--- config.mk ---
export PLATFORM = asap7
export DESIGN_NAME = lsu_bridge
export DESIGN_NICKNAME = d
export VERILOG_FILES = /design/src/rtl/lsu_bridge.sv
export SDC_FILE = /design/constraint.sdc
export NUM_CORES = 1
export LEC_CHECK = 0
export CORE_MARGIN = 1
export CORE_UTILIZATION = 57
export CORNER = TC
export DETAILED_ROUTE_END_ITERATION = 7
export DONT_BUFFER_PORTS = 1
export PLACE_DENSITY = 0.75
export REMOVE_ABC_BUFFERS = 1
export SLEW_MARGIN = 30
export SYNTH_ARGS = -nofsm -noshare
export SYNTH_HDL_FRONTEND = slang
export SYNTH_SLANG_ARGS = --single-unit
--- constraint.sdc ---
# times in ps, capacitances in fF
create_clock -name clk -period 310 [get_ports clk]
set_input_delay 77.5 -clock clk [delete_from_list [all_inputs] [get_ports clk]]
set_output_delay 77.5 -clock clk [all_outputs]
set_load 1 [all_outputs]
--- src/rtl/lsu_bridge.sv ---
// Load/store bridge between the MEM stage and a word-wide handshaked data bus.
// Narrows/replicates store data into byte lanes and extends load lanes back to 32 bits.
module lsu_bridge #(
    parameter int TIMEOUT_CYCLES = 255
) (
    input  logic        clk,
    input  logic        reset,
    input  logic        req_valid,
    input  logic        req_we,
    input  logic [1:0]  req_size,
    input  logic        req_sign,
    input  logic [31:0] req_addr,
    input  logic [31:0] req_wdata,
    output logic        stall,
    output logic        resp_valid,
    output logic [31:0] resp_rdata,
    output logic        bus_err,
    output logic        exc_adel,
    output logic        exc_ades,
    output logic        bus_req,
    output logic        bus_we,
    output logic [31:0] bus_addr,
    output logic [3:0]  bus_be,
    output logic [31:0] bus_wdata,
    input  logic        bus_ack,
    input  logic [31:0] bus_rdata
);

    localparam int CW = (TIMEOUT_CYCLES > 1) ? $clog2(TIMEOUT_CYCLES) : 1;

    typedef enum logic [1:0] {
        IDLE = 2'd0,
        BUSY = 2'd1,
        RESP = 2'd2
    } state_t;

    state_t        state_reg;
    logic [CW-1:0] count_reg;
    logic [1:0]    lane_reg;
    logic [1:0]    size_reg;
    logic          sign_reg;

    logic          bad_align;
    logic          in_idle;
    logic          accept;
    logic [3:0]    be_next;
    logic [31:0]   wdata_next;
    logic [7:0]    rbyte [4];
    logic [15:0]   rhalf;
    logic [31:0]   load_data;

    always_comb begin
        bad_align = 1'b0;
        case (req_size)
            2'b01:   bad_align = req_addr[0];
            2'b10:   bad_align = |req_addr[1:0];
            2'b11:   bad_align = 1'b1;
            default: bad_align = 1'b0;
        endcase
    end

    assign in_idle  = (state_reg == IDLE);
    assign accept   = in_idle & req_valid & ~bad_align;
    assign exc_adel = in_idle & req_valid & bad_align & ~req_we;
    assign exc_ades = in_idle & req_valid & bad_align & req_we;
    assign stall    = accept | (state_reg == BUSY);

    // Per-lane store packing and load byte selection (little-endian lanes).
    for (genvar gi = 0; gi < 4; gi++) begin : g_lane
        assign be_next[gi] = (req_size == 2'b00) ? (req_addr[1:0] == 2'(gi)) :
                             (req_size == 2'b01) ? (req_addr[1] == (gi >= 2)) :
                                                   1'b1;
        assign wdata_next[8*gi +: 8] = (req_size == 2'b00) ? req_wdata[7:0] :
                                       (req_size == 2'b01) ? req_wdata[8*(gi%2) +: 8] :
                                                             req_wdata[8*gi +: 8];
        assign rbyte[gi] = bus_rdata[8*gi +: 8];
    end

    // Extension uses the size/sign/lane captured when the access was accepted.
    always_comb begin
        rhalf     = lane_reg[1] ? bus_rdata[31:16] : bus_rdata[15:0];
        load_data = bus_rdata;
        case (size_reg)
            2'b00:   load_data = {{24{sign_reg & rbyte[lane_reg][7]}}, rbyte[lane_reg]};
            2'b01:   load_data = {{16{sign_reg & rhalf[15]}}, rhalf};
            default: load_data = bus_rdata;
        endcase
    end

    always_ff @(posedge clk) begin
        if (reset) begin
            state_reg  <= IDLE;
            count_reg  <= '0;
            lane_reg   <= 2'b00;
            size_reg   <= 2'b00;
            sign_reg   <= 1'b0;
            bus_req    <= 1'b0;
            bus_we     <= 1'b0;
            bus_addr   <= '0;
            bus_be     <= 4'b0000;
            bus_wdata  <= '0;
            resp_valid <= 1'b0;
            resp_rdata <= '0;
            bus_err    <= 1'b0;
        end else begin
            case (state_reg)
                IDLE: begin
                    if (accept) begin
                        bus_req   <= 1'b1;
                        bus_we    <= req_we;
                        bus_addr  <= {req_addr[31:2], 2'b00};
                        bus_be    <= req_we ? be_next : 4'b0000;
                        bus_wdata <= req_we ? wdata_next : 32'd0;
                        lane_reg  <= req_addr[1:0];
                        size_reg  <= req_size;
                        sign_reg  <= req_sign;
                        count_reg <= '0;
                        state_reg <= BUSY;
                    end
                end
                BUSY: begin
                    if (bus_ack) begin
                        bus_req    <= 1'b0;
                        resp_valid <= 1'b1;
                        resp_rdata <= bus_we ? 32'd0 : load_data;
                        state_reg  <= RESP;
                    end else if (count_reg == CW'(TIMEOUT_CYCLES - 1)) begin
                        bus_req    <= 1'b0;
                        resp_valid <= 1'b1;
                        bus_err    <= 1'b1;
                        resp_rdata <= '0;
                        state_reg  <= RESP;
                    end else begin
                        count_reg <= count_reg + CW'(1);
                    end
                end
                RESP: begin
                    resp_valid <= 1'b0;
                    bus_err    <= 1'b0;
                    resp_rdata <= '0;
                    state_reg  <= IDLE;
                end
                default: state_reg <= IDLE;
            endcase
        end
    end

endmodule

--- asap7_excerpts/config.mk ---
# Excerpt of asap7/config.mk
# A value set with ?= is a default, which the design's own settings replace.
export DONT_USE_CELLS          = *x1p*_ASAP7* *xp*_ASAP7*
export DONT_USE_CELLS          += SDF* ICG*
export MIN_ROUTING_LAYER       ?= M2
export MIN_CLK_ROUTING_LAYER   ?= M4
export MAX_ROUTING_LAYER       ?= M7
--- asap7_excerpts/tech.lef ---
# Excerpt of asap7/lef/asap7_tech_1x_201209.lef
LAYER M1
  TYPE ROUTING ;
  DIRECTION VERTICAL ;
  PITCH 0.036 ;
  WIDTH 0.018 ;
END M1
LAYER M2
  TYPE ROUTING ;
  DIRECTION HORIZONTAL ;
  WIDTH 0.018 ;
  PITCH 0.045 0.036 ;
END M2
LAYER M3
  TYPE ROUTING ;
  DIRECTION VERTICAL ;
  PITCH 0.036 ;
  WIDTH 0.018 ;
END M3
LAYER M4
  TYPE ROUTING ;
  DIRECTION HORIZONTAL ;
  PITCH 0.048 ;
  WIDTH 0.024 ;
END M4
LAYER M5
  TYPE ROUTING ;
  DIRECTION VERTICAL ;
  PITCH 0.048 ;
  WIDTH 0.024 ;
END M5
LAYER M6
  TYPE ROUTING ;
  DIRECTION HORIZONTAL ;
  PITCH 0.064 ;
  WIDTH 0.032 ;
END M6
LAYER M7
  TYPE ROUTING ;
  DIRECTION VERTICAL ;
  PITCH 0.064 ;
  WIDTH 0.032 ;
  TYPE ROUTING ;
  DIRECTION VERTICAL ;
END M7
# Excerpt of asap7/lef/asap7sc7p5t_28_R_1x_220121a.lef
SITE asap7sc7p5t
  CLASS CORE ;
  SIZE 0.054 BY 0.270 ;
END asap7sc7p5t
--- asap7_excerpts/setRC.tcl ---
# Excerpt of asap7/setRC.tcl
# kohm/um and fF/um, for estimates until the routed wires are extracted.
set_layer_rc -layer M2 -resistance 4.62311E-02 -capacitance 1.84542E-01
set_layer_rc -layer M3 -resistance 3.63251E-02 -capacitance 1.53955E-01
set_layer_rc -layer M4 -resistance 2.03083E-02 -capacitance 1.89434E-01
set_layer_rc -layer M5 -resistance 1.93005E-02 -capacitance 1.71593E-01
set_layer_rc -layer M6 -resistance 1.18619E-02 -capacitance 1.76146E-01
set_layer_rc -layer M7 -resistance 1.25311E-02 -capacitance 1.47030E-01
set_wire_rc -signal -resistance 3.23151E-02 -capacitance 1.73323E-01
set_wire_rc -clock -resistance 5.13971E-02 -capacitance 1.44549E-01
--- asap7_excerpts/cells.lib ---
/* Parts of the Liberty data used for synthesis and timing (excerpt, values as in the source). It
   holds, for a selection of cell families, the type with the most instances after synthesis of the
   first run. Some cells of the worst setup path after synthesis of the first run are included.
   Delay tables are given for some arcs of that path, cut to the rows and columns near its slews and
   loads. Of an arc's conditions, only those that set its delay on the path are kept. All files have
   the units and conditions of the first. Other cells, attributes and tables are omitted. */
/* asap7/lib/NLDM/asap7sc7p5t_AO_RVT_TT_nldm_211120.lib.gz */
library (asap7sc7p5t_AO_RVT_TT_nldm_211120) {
  delay_model : table_lookup;
  capacitive_load_unit (1,ff);
  leakage_power_unit : "1pW";
  time_unit : "1ps";
  voltage_unit : "1V";
  nom_temperature : 25;
  nom_voltage : 0.7;
  operating_conditions (PVT_0P7V_25C) {
    process : 1;
    temperature : 25;
    voltage : 0.7;
  }
  lu_table_template (delay_template_7x7_x1) {
    variable_1 : input_net_transition;
    variable_2 : total_output_net_capacitance;
  }
  cell (AO21x1_ASAP7_75t_R) {
    area : 0.08748;
    leakage_power () {
      value : 121.333;
    }
    pin (Y) {
      direction : output;
      function : "(A1 * A2) + (B)";
      max_capacitance : 46.08;
      timing () {
        related_pin : "A1";
        timing_sense : positive_unate;
        timing_type : combinational;
        cell_fall (delay_template_7x7_x1) {
          index_1 ("10, 20");
          index_2 ("0.72, 1.44");
          values ( \
            "21.1685, 24.2102", \
            "24.4273, 27.4572" \
          );
        }
      }
    }
    pin (A1) {
      direction : input;
      capacitance : 0.556025;
      rise_capacitance : 0.556025;
      fall_capacitance : 0.547479;
    }
    pin (A2) {
      direction : input;
      capacitance : 0.57002;
      rise_capacitance : 0.57002;
      fall_capacitance : 0.56961;
    }
    pin (B) {
      direction : input;
      capacitance : 0.570737;
      rise_capacitance : 0.56451;
      fall_capacitance : 0.570737;
    }
  }
}
/* asap7/lib/NLDM/asap7sc7p5t_INVBUF_RVT_TT_nldm_220122.lib.gz */
library (asap7sc7p5t_INVBUF_RVT_TT_nldm_211120) {
  lu_table_template (delay_template_7x7_x1) {
    variable_1 : input_net_transition;
    variable_2 : total_output_net_capacitance;
  }
  cell (BUFx2_ASAP7_75t_R) {
    area : 0.0729;
    pin (Y) {
      direction : output;
      function : "A";
      max_capacitance : 92.16;
      timing () {
        related_pin : "A";
        timing_sense : positive_unate;
        timing_type : combinational;
        cell_fall (delay_template_7x7_x1) {
          index_1 ("5, 10, 20, 40");
          index_2 ("2.88, 5.76, 11.52");
          values ( \
            "21.5177, 26.7805, 36.4587", \
            "23.2247, 28.4881, 38.1668", \
            "26.8191, 32.0155, 41.7962", \
            "33.4216, 38.7057, 48.4234" \
          );
        }
      }
    }
    pin (A) {
      direction : input;
      capacitance : 0.534279;
      rise_capacitance : 0.534279;
      fall_capacitance : 0.53423;
    }
  }
  cell (INVx1_ASAP7_75t_R) {
    area : 0.04374;
    leakage_power () {
      value : 51.1588;
    }
    pin (Y) {
      direction : output;
      function : "!A";
      max_capacitance : 46.08;
    }
    pin (A) {
      direction : input;
      capacitance : 0.619928;
      rise_capacitance : 0.619928;
      fall_capacitance : 0.619647;
    }
  }
}
/* asap7/lib/NLDM/asap7sc7p5t_OA_RVT_TT_nldm_211120.lib.gz */
library (asap7sc7p5t_OA_RVT_TT_nldm_211120) {
  lu_table_template (delay_template_7x7_x1) {
    variable_1 : input_net_transition;
    variable_2 : total_output_net_capacitance;
  }
  cell (OAI21x1_ASAP7_75t_R) {
    area : 0.11664;
    pin (Y) {
      direction : output;
      function : "(!A1 * !A2) + (!B)";
      max_capacitance : 46.08;
      timing () {
        related_pin : "B";
        timing_sense : negative_unate;
        timing_type : combinational;
        when : "(!A1 * A2)";
        cell_rise (delay_template_7x7_x1) {
          index_1 ("20, 40");
          index_2 ("0.72, 1.44, 2.88");
          values ( \
            "10.0604, 12.2765, 15.8883", \
            "13.3827, 16.5399, 21.5145" \
          );
        }
      }
    }
    pin (A1) {
      direction : input;
      capacitance : 1.1124;
      rise_capacitance : 1.1124;
      fall_capacitance : 1.09705;
    }
    pin (A2) {
      direction : input;
      capacitance : 0.952497;
      rise_capacitance : 0.952497;
      fall_capacitance : 0.952422;
    }
    pin (B) {
      direction : input;
      capacitance : 1.25069;
      rise_capacitance : 1.24855;
      fall_capacitance : 1.25069;
    }
  }
}
/* asap7/lib/NLDM/asap7sc7p5t_SEQ_RVT_TT_nldm_220123.lib */
library (asap7sc7p5t_SEQ_RVT_TT_nldm_220123) {
  cell (DFFHQNx1_ASAP7_75t_R) {
    area : 0.2916;
    leakage_power () {
      value : 229.737;
    }
    pin (QN) {
      direction : output;
      function : "IQN";
      max_capacitance : 46.08;
    }
    pin (CLK) {
      direction : input;
      capacitance : 0.474736;
      rise_capacitance : 0.474467;
      fall_capacitance : 0.474736;
    }
    pin (D) {
      direction : input;
      capacitance : 0.558822;
      rise_capacitance : 0.558822;
      fall_capacitance : 0.555706;
    }
    ff (IQN,IQNN) {
      clocked_on : "CLK";
      next_state : "!D";
    }
  }
}
/* asap7/lib/NLDM/asap7sc7p5t_SIMPLE_RVT_TT_nldm_211120.lib.gz */
library (asap7sc7p5t_SIMPLE_RVT_TT_nldm_211120) {
  lu_table_template (delay_template_7x7_x1) {
    variable_1 : input_net_transition;
    variable_2 : total_output_net_capacitance;
  }
  cell (OR3x1_ASAP7_75t_R) {
    area : 0.08748;
    pin (Y) {
      direction : output;
      function : "(A) + (B) + (C)";
      max_capacitance : 46.08;
      timing () {
        related_pin : "C";
        timing_sense : positive_unate;
        timing_type : combinational;
        cell_fall (delay_template_7x7_x1) {
          index_1 ("5, 10, 20");
          index_2 ("0.72, 1.44");
          values ( \
            "27.9606, 31.5357", \
            "29.074, 32.6708", \
            "31.1625, 34.7543" \
          );
        }
      }
    }
    pin (A) {
      direction : input;
      capacitance : 0.591509;
      rise_capacitance : 0.591509;
      fall_capacitance : 0.589412;
    }
    pin (B) {
      direction : input;
      capacitance : 0.553062;
      rise_capacitance : 0.541743;
      fall_capacitance : 0.553062;
    }
    pin (C) {
      direction : input;
      capacitance : 0.553348;
      rise_capacitance : 0.540973;
      fall_capacitance : 0.553348;
    }
  }
}
### Cells and area after synthesis of the first run, for the excerpt's cell types

Cells by type:

| cell type | number | area (µm²) |
|---|---|---|
| INVx1 | 121 | 5.293 |
| DFFHQNx1 | 117 | 34.117 |
| AO21x1 | 86 | 7.523 |
| BUFx2 | 53 | 3.864 |
| OR3x1 | 27 | 2.362 |
| OAI21x1 | 2 | 0.233 |
| types not in the excerpt (21) | 289 | 30.531 |
| all cells | 695 | 83.922 |

### Slew, load and delay along the worst setup path after synthesis of the first run

OpenSTA, ideal clock, no wires.

| launch | value |
|---|---|
| kind | input port to output port |
| arrival at the input port | 77.5 ps |

Arc by arc:

| cell type | arc | transitions | input transition (ps) | fanout | load (fF) | cell delay (ps) | arrival at the output (ps) |
|---|---|---|---|---|---|---|---|
| OR3x1 | C -> Y | fall -> fall | 0.0 | 2 | 1.02 | 28.3 | 105.8 |
| AO21x1 | A1 -> Y | fall -> fall | 14.0 | 1 | 0.53 | 21.7 | 127.5 |
| BUFx2 | A -> Y | fall -> fall | 8.7 | 6 | 3.91 | 24.7 | 152.2 |
| BUFx2 | A -> Y | fall -> fall | 17.7 | 10 | 5.81 | 31.3 | 183.5 |
| BUFx2 | A -> Y | fall -> fall | 23.9 | 10 | 7.00 | 35.4 | 218.9 |
| OAI21x1 | B -> Y | fall -> rise | 27.8 | 1 | 1.00 | 12.4 | 231.2 |

| end of the path | value |
|---|---|
| arrival | 231.2 ps |
| required time | 232.5 ps |
| path slack | 1.3 ps |

==> metrics, run 1 <==
top cells by count, synth=121 x INVx1, 117 x DFFHQNx1, 86 x AO21x1; Slew Limit Fails=0; clock slew seen by the registers of the worst setup and hold paths=16 ps; number of global-route vias before repair=5856; number of design rule violations left after detail routing=0; final weighted congestion in routability-driven placement=0.591; shortest clock period the worst path allows after layout=297 ps; headroom to the max-slew limit=0.568; WP data required=233 ps; global router's overall resource usage=0.111; mean instance size in the synthesized netlist=0.121 um2; number of buffers created by CTS=17; total setup violations reported at the end of the flow=0; cells after synthesis=695; clock tree sinks=117; DRC marker count from the first detailed-route iteration=131; HPWL after detailed placement=1.34 mm; sequential area share after synthesis=0.407; share of the synthesized area in the top cell type=0.407; status=finished, final reports clean; Detail Route Antenna Nets=0; IO Count=211; Post-synth ARST share=0; endpoints failing hold=0; number of H-tree levels=4; wire length of the first global-routing pass=2.77 mm; Highest Clock Rate=3.37 GHz; Longest Clk Path Bufs=2; count of different cell masters after synthesis=27; detailed-route via count=6133; cell area after synthesis=83.9 um2; registers with the highest flip-flop counts=bus_wdata: 32 flops, resp_rdata: 32 flops, bus_addr: 30 flops; full die area=200 um2; # placed instances=748; sum of routed wire length over all layers=1.84 mm; CORE AREA=144 um2; worst clock skew=4.78 ps; height of the die=14.1 um; Site Rows=44; maximum number of pins on one net before global-route repair=47; Layout Area Growth over Synthesis=10.3%; horizontal die dimension=14.1 um; starting density of the core=0.584; RSZ-0062 raised after global routing=false; Period Utilization, post-route=0.958; cell area power density=14000 nW/um2; CTS root buffer=BUFx4; Synth Register Bits=117; Hold Slack=8.81 ps; routed vias/inst=7.73; wire length per cell=2.32 um; remaining global-route overflow=0; clock insertion delay at the later pin of the skew report=82 ps; Sum Neg Setup Slack=0 ps; final non-filler cell total=793; total of buffers placed on input and output ports=0; number of max-cap violations=0; leading area contributor after synthesis=DFFHQNx1; CP max FO=7; TritonCTS clock tree=done; number of optimization iterations in the first detailed-route pass=4; most repeated cell in the gate-level netlist after synthesis=INVx1; LEAKAGE=84.0 nW; final total power=1.30 mW; Least-Margin Pin Slew=138 ps; Max rail drop VDD=4880 uV; most area-consuming cells after synthesis=DFFHQNx1 41%, AO21x1 9.0%, OA211x2 6.4%, INVx1 6.3%, NAND2x1 5.8%; ratio of cells with drive above 1 in the final layout=0.268; data arrival time of the worst path=219 ps; Setup CP Type=reg2out; startpoint types=register; top flip-flop cell by instance count after synthesis=DFFHQNx1; critical path capture point type=primary output; Synthesis Warnings=1; NumNets Final=796; Final Util=0.644; Antenna diodes=0; worst hold path type=in2reg
## worst paths after layout
kind,slack [ps],cells after the start,end,startpoint
setup / recovery,13,2,exc_ades,state_reg[0]
hold reg to reg,66,2,resp_rdata[24],resp_rdata[24]
setup reg to reg,18,6,resp_rdata[12],count_reg[4]
hold / removal,9,1,bus_addr[11],req_addr[11]
## layout make-up
class,count,area [um2]
timing repair buffer,32,3.02
sequential,117,34.1
clock buffer,29,6.77
clock inverter,3,0.277
tie,2,0.0875
inverter,121,5.31
tap,88,2.57
fill,720,51.1
multi-input combinational,401,40.4
## per-stage QoR
step / setup WS [ps] / area, um2
floorplan: -457 / 79.9
global placement: 15.9 / 84.5
detailed placement: 10.4 / 84.5
CTS: -5.58 / 92.4
global route: 3.39 / 92.6
finish: 13.0 / 92.6
## where the power goes
group | leakage, nW | internal [mW] | switching (mW) | total (mW)
registers | 25.9 | 0.477 | 0.0124 | 0.490
clock network | 10.7 | 0.467 | 0.195 | 0.662
logic | 47.4 | 0.0702 | 0.0773 | 0.148
## logic make-up after synthesis
group / after synthesis / synth area share
compound gates: 233 / 0.300
buf+inv: 176 / 0.111
simple gates: 164 / 0.174
flops: 117 / 0.407
xor+xnor: 4 / 0.00764
other cells: 1 / 0.000521
## layer usage
metal | wire length [um] | vias to the layer above | share of wire | global-route usage
M1 | - | 2353 | - | -
M2 | 574 | 3120 | 0.31 | 0.201
M3 | 810 | 520 | 0.44 | 0.211
M4 | 305 | 140 | 0.17 | 0.0807
M5 | 147 | 0 | 0.080 | 0.0551
M6 | 0 | 0 | 0 | 0
M7 | 0 | - | 0 | 0
## timing repair
item                                    in CTS  in global routing
endpoints found under the hold margin       30                  0
gates resized for setup                      2                  0
pin swaps                                    1                  1
hold buffers                                 9                  0
endpoints found under the setup margin       3                 10
setup buffers                                2                  3
## critical path: stages (launching register included)
cell,delay [ps]
DFFHQNx2,72
AND3x1,35
AND3x1,30
## cell usage in the layout, fill, tap and decap left out, types with 4 or more instances in the layout
cell	netlist	routed
AO21x1	86	85
OA211x2	46	46
BUFx3	2	17
OR4x1	5	5
AND3x1	12	12
NOR2x1	6	6
DFFHQNx1	117	116
INVx1	121	120
OR2x2	18	18
OAI22x1	5	5
AO32x1	35	35
BUFx10	0	21
BUFx24	0	5
BUFx6f	0	6
OA21x2	17	17
AOI21x1	21	21
AO221x1	15	15
BUFx2	53	10
AO22x1	4	4
NAND2x1	56	56
AND2x2	37	37
OR3x1	27	27
Power figures use the tool's default switching activity.
==> inputs of run 2 (changes only) <==
Settings changed: CORE_UTILIZATION 57 to 59, CTS_BUF_LIST from default to BUFx8_ASAP7_75t_R, PLACE_DENSITY 0.75 to 0.77.
==> metrics, run 2 (synthesis gave the netlist of run 1 again) <==
Highest Clock Rate=3.39 GHz (+0.53%); number of buffers created by CTS=17 (unchanged); worst hold path type=in2reg; most common cell after layout, fill and taps aside=INVx1; part of the power in the clock network=0.406 (-0.103); cell-internal power=0.802 mW (-21%); detailed-route via count=6025 (-1.8%); total of buffers placed on input and output ports=0 (unchanged); Final Util=0.645 (+0.000970); startpoint types=register; beginning of the worst hold path=reset; Slew Limit Fails=0 (unchanged); clock slew seen by the registers of the worst setup and hold paths=14 ps (about the same); Setup CP Type=reg2out; NumNets Final=782 (-1.8%); Max rail drop VDD=5140 uV (+5.3%); critical path capture point type=primary output; number of max-cap violations=0 (unchanged); registers with the highest flip-flop counts=bus_wdata: 32 flops, resp_rdata: 32 flops, bus_addr: 30 flops; maximum number of pins on one net before global-route repair=61 (+30%); startpoint of the most critical register-to-register path=count_reg[4]; count of buffering cells on the critical path with inverters included=1 (+1); shortest clock period the worst path allows after layout=295 ps (-1.57 ps); HPWL after detailed placement=1.33 mm (-0.58%); final weighted congestion in routability-driven placement=0.597 (+1.1%); number of global-route vias before repair=5907 (+0.87%); number of H-tree levels=4 (unchanged); CTS root buffer=BUFx8; WP data required=233 ps (about the same); power dissipated by switching net loads=0.261 mW (-8.5%); ratio of cells with drive above 1 in the final layout=0.250 (-0.0177); endpoints failing hold=0 (unchanged); stage delay of the slowest cell on the critical path=67 ps (-5 ps); source of the critical timing path=state_reg[0]; Longest Clk Path Bufs=2 (unchanged); Sum Neg Setup Slack=0 ps (unchanged); LEAKAGE=78.0 nW (-7.2%); IO Count=211 (unchanged); top library cells by usage in the layout, fill and taps aside=121 x INVx1, 117 x DFFHQNx1, 85 x AO21x1; remaining global-route overflow=0 (unchanged); filler instances=765 (+6.3%); routed vias/inst=7.75 (+0.26%); crit path cell chain=NAND3x1 -> AO21x2 -> BUFx6f -> OAI21x1; Detail Route Antenna Nets=0 (unchanged); worst clock skew=3.92 ps (-0.857 ps); CP max FO=9 (+2); status=finished, final reports clean; Gate power share=0.133 (+0.019); Antenna diodes=0 (unchanged); Least-Margin Pin Slew=114 ps (-24.1 ps); Site Rows=43 (-2.3%); Layout Area Growth over Synthesis=6.06%; relative contribution of sequential cells to total power=0.460 (+0.083); wire length per cell=2.34 um (+0.84%); RSZ-0062 raised after global routing=false; starting density of the core=0.608 (+0.0244); total setup violations reported at the end of the flow=0 (unchanged); number of optimization iterations in the first detailed-route pass=5 (+1); sum of routed wire length over all layers=1.82 mm (-1.2%); headroom to the max-slew limit=0.644 (+0.0755); wire length of the first global-routing pass=2.81 mm (+1.3%); master of the slowest instance on the critical path=DFFHQNx1; clock insertion delay at the later pin of the skew report=62 ps (-20 ps); Crit path max-delay family=flip-flops; global router's overall resource usage=0.113 (+0.00256); CORE AREA=138 um2 (-4.0%); horizontal die dimension=13.9 um (-1.5%); TritonCTS clock tree=done; number of design rule violations left after detail routing=0 (unchanged); DRC marker count from the first detailed-route iteration=186 (+42%); data arrival time of the worst path=218 ps (-2 ps); clock tree sinks=117 (unchanged); full die area=194 um2 (-2.9%); cell area power density=11900 nW/um2 (-15%); height of the die=13.9 um (-1.5%); net switching fraction of the power=0.245 (+0.0260); Period Utilization, post-route=0.953 (-0.00507); post-cts gate resize count=0 (-2)
[run 2: routing by layer]
metal  track usage  vias to the layer above  routed length, um
M1               -                     2325                  -
M2           0.206                     3020                551
M3           0.207                      524                796
M4          0.0868                      156                312
M5          0.0638                        0                156
M6               0                        0                  0
M7               0                        -                  0
[run 2: worst register-to-register path: cells and delay by family (launching register included)]
kind            cells  stage delay (ps)
flops               1               64
compound gates      2               81
simple gates        3              135
[run 2: cell type report]
type                       count  area [um2]  share of cell area
tie                            2      0.0875            0.000983
clock inverter                 9       0.598             0.00672
timing repair buffer          18        1.92              0.0216
clock buffer                  23        4.02              0.0452
tap                           86        2.51              0.0282
inverter                     121        5.31              0.0596
sequential                   117        34.1               0.383
multi-input combinational    401        40.4               0.454
[run 2: power by group through the flow]
stage / Sequential [mW] / Clock [mW] / Combinational (mW)
final: 0.489 / 0.432 / 0.142
after CTS: 0.489 / 0.436 / 0.140
after global placement: 0.502 / 0 / 0.138
after floorplan: 0.504 / 0 / 0.123
after global routing: 0.490 / 0.453 / 0.149
after detailed placement: 0.503 / 0 / 0.140
[run 2: final timing paths]
kind	end	slack [ps]	cells after the start
hold reg to reg	resp_rdata[17]	65	2
setup reg to reg	resp_rdata[13]	22	5
setup / recovery	stall	15	4
hold / removal	resp_rdata[0]	10	1
[run 2: timing repair]
| item | CTS | global route |
|---|---|---|
| endpoints found under the setup margin | 0 | 1 |
| setup buffers | 0 | 3 |
| hold buffers | 0 | 0 |
[run 2: per-stage QoR]
step           instances  total power, mW  area (um2)  setup WS (ps)  hold WS (ps)
2_1_floorplan        641            0.627        79.9           -457          62.9
3_3_place_gp         742            0.640        84.1           30.0          64.6
3_5_place_dp         742            0.642        84.1           24.6          64.7
4_1_cts              774             1.07        88.7           8.86          8.53
5_1_grt              777             1.09        89.0           3.78          5.65
6_report             777             1.06        89.0           14.6          10.2
==> inputs of run 3 (changes only) <==
--- a/config.mk
+++ b/config.mk
@@ -14,2 +14,3 @@
 export PLACE_DENSITY = 0.77
+export RECOVER_POWER = 50
 export REMOVE_ABC_BUFFERS = 1
--- a/constraint.sdc
+++ b/constraint.sdc
@@ -4,2 +4,2 @@
 set_output_delay 77.5 -clock clk [all_outputs]
-set_load 1 [all_outputs]
+set_load 2 [all_outputs]
==> metrics, run 3 (synthesis gave the netlist of run 1 again) <==
worst clock skew=5.64 ps (+1.72 ps); wire length per cell=2.34 um (+0.26%); R2R Path End=resp_rdata[13]; number of buffers created by CTS=17 (unchanged); worst hold path type=in2reg; clock insertion delay at the later pin of the skew report=63 ps (about the same); DR WL M3=813 um (+2.1%); height of the die=13.9 um (unchanged); minimum setup slack after placement=24.7 ps (+0.0685 ps); sum of routed wire length over all layers=1.82 mm (unchanged); endpoints failing hold=0 (unchanged); total setup violations reported at the end of the flow=0 (unchanged); Layout Area Growth over Synthesis=5.65%; full die area=194 um2 (unchanged); NumNets Final=784 (+0.26%); TritonCTS clock tree=done; number of design rule violations left after detail routing=0 (unchanged); cell-internal power=0.788 mW (-1.8%); HPWL after detailed placement=1.35 mm (+1.1%); worst-case setup margin in the final layout=19.8 ps (+5.24 ps); registers with the highest flip-flop counts=bus_wdata: 32 flops, resp_rdata: 32 flops, bus_addr: 30 flops; IO Count=211 (unchanged); status=finished, final reports clean; power dissipated by switching net loads=0.255 mW (-2.0%); Hold EP=resp_rdata[23]; DRC marker count from the first detailed-route iteration=179 (-3.8%); Longest Clk Path Bufs=2 (unchanged); Detail Route Antenna Nets=0 (unchanged); horizontal die dimension=13.9 um (unchanged); clock slew seen by the registers of the worst setup and hold paths=14 ps (about the same); Max rail drop VDD=4610 uV (-10%); Site Rows=43 (unchanged); final non-filler cell total=775 (-0.26%); Antenna diodes=0 (unchanged); routed vias/inst=7.89 (+1.8%); Slew Limit Fails=0 (unchanged); # placed instances=742 (unchanged); startpoint of the most critical register-to-register path=state_reg[1]; number of H-tree levels=4 (unchanged); CORE AREA=138 um2 (unchanged); net switching fraction of the power=0.245 (-0.000421); Period Utilization, post-route=0.936 (-0.0169); filler instances=764 (-0.13%); clock tree sinks=117 (unchanged); number of max-cap violations=0 (unchanged); register-to-register setup slack=20 ps (-2 ps); maximum number of pins on one net before global-route repair=61 (unchanged); RSZ-0062 raised after global routing=false; shortest clock period the worst path allows after layout=290 ps (-5.24 ps); number of optimization iterations in the first detailed-route pass=5 (unchanged); headroom to the max-slew limit=0.613 (-0.0310); Least-Margin Pin Slew=124 ps (+9.93 ps); part of the power in the clock network=0.388 (-0.018); LEAKAGE=77.4 nW (-0.68%); CTS root buffer=BUFx8; post-cts gate resize count=0 (unchanged); relative contribution of sequential cells to total power=0.469 (+0.009); Hold Path Depth=1 (unchanged); detailed-route via count=6115 (+1.5%); ratio of cells with drive above 1 in the final layout=0.248 (-0.00218); total of buffers placed on input and output ports=0 (unchanged); instance area after placement=84.1 um2 (about the same); Post-Layout Inst Area=88.7 um2 (-0.39%); wire length of the first global-routing pass=2.81 mm (+0.11%); wire length on M4=309 um (-0.96%); starting density of the core=0.608 (unchanged); cell area power density=11800 nW/um2 (-1.5%); CP max FO=23 (+14); number of global-route vias before repair=5798 (-1.8%); Gate power share=0.143 (+0.010); data arrival time of the worst path=344 ps (+126 ps); Highest Clock Rate=3.45 GHz (+1.8%); final weighted congestion in routability-driven placement=0.595 (-0.32%); Setup CP Type=reg2reg; global router's overall resource usage=0.113 (-0.000494); most common cell after layout, fill and taps aside=INVx1; critical path capture point type=register; startpoint types=register; WP data required=364 ps (+132 ps); M2 wire length=555 um (+0.73%); number of cells on the worst reg-to-reg path=5 (unchanged); beginning of the worst hold path=reset; top library cells by usage in the layout, fill and taps aside=121 x INVx1, 117 x DFFHQNx1, 85 x AO21x1; remaining global-route overflow=0 (unchanged)
-- run 3: final cells by class --
cell class                 instances  area (um2)  area share
tap                               86        2.51      0.0283
sequential                       117        34.1       0.385
clock buffer                      22        3.85      0.0434
clock inverter                     6       0.350     0.00395
inverter                         121        5.31      0.0599
timing repair buffer              20        2.00      0.0225
tie                                2      0.0875    0.000987
multi-input combinational        401        40.4       0.456
-- run 3: metal layers --
layer / global-route usage / share of wire / up-vias
M7: 0 / 0 / -
M6: 0 / 0 / 0
M5: 0.0507 / 0.075 / 2
M4: 0.0856 / 0.17 / 137
M3: 0.215 / 0.45 / 550
M2: 0.206 / 0.31 / 3101
M1: - / - / 2325
-- run 3: repair_timing --
item | CTS | global route
setup buffers | 0 | 5
hold buffers | 0 | 0
setup endpoints to repair | 0 | 1
-- run 3: critical path: stages, from the launching register on --
cell and delay, ps:
DFFHQNx1 63, INVx1 19, BUFx2 28, AND2x2 56, NOR3x1 63, AO32x1 48
-- run 3: worst max-delay path by stage --
stage	slack, ps	to	from	depth (start not counted)
4_1_cts	11	stall	state_reg[0]	3
5_1_grt	8	resp_rdata[13]	state_reg[1]	5
2_1_floorplan	-457	bus_wdata[24]	req_size[0]	5
3_3_place_gp	29	bus_wdata[29]	req_size[0]	6
6_report	20	resp_rdata[13]	state_reg[1]	5
3_5_place_dp	25	resp_rdata[29]	bus_ack	6
-- run 3: per-stage QoR --
step           total power, mW  hold slack, ps  utilization  setup TNS, ps
2_1_floorplan            0.633            62.9            -         -25316
3_3_place_gp             0.647            64.5        0.610              0
3_5_place_dp             0.649            64.6        0.610              0
4_1_cts                   1.04            9.23        0.640              0
5_1_grt                   1.07            4.65        0.643              0
6_report                  1.04            10.5        0.643              0
-- run 3: power by group through the flow --
stage	Sequential, mW	Combinational, mW	Clock [mW]
2_1_floorplan	0.504	0.130	0
3_3_place_gp	0.502	0.145	0
3_5_place_dp	0.503	0.147	0
4_1_cts	0.490	0.147	0.407
5_1_grt	0.490	0.156	0.421
6_report	0.490	0.149	0.404
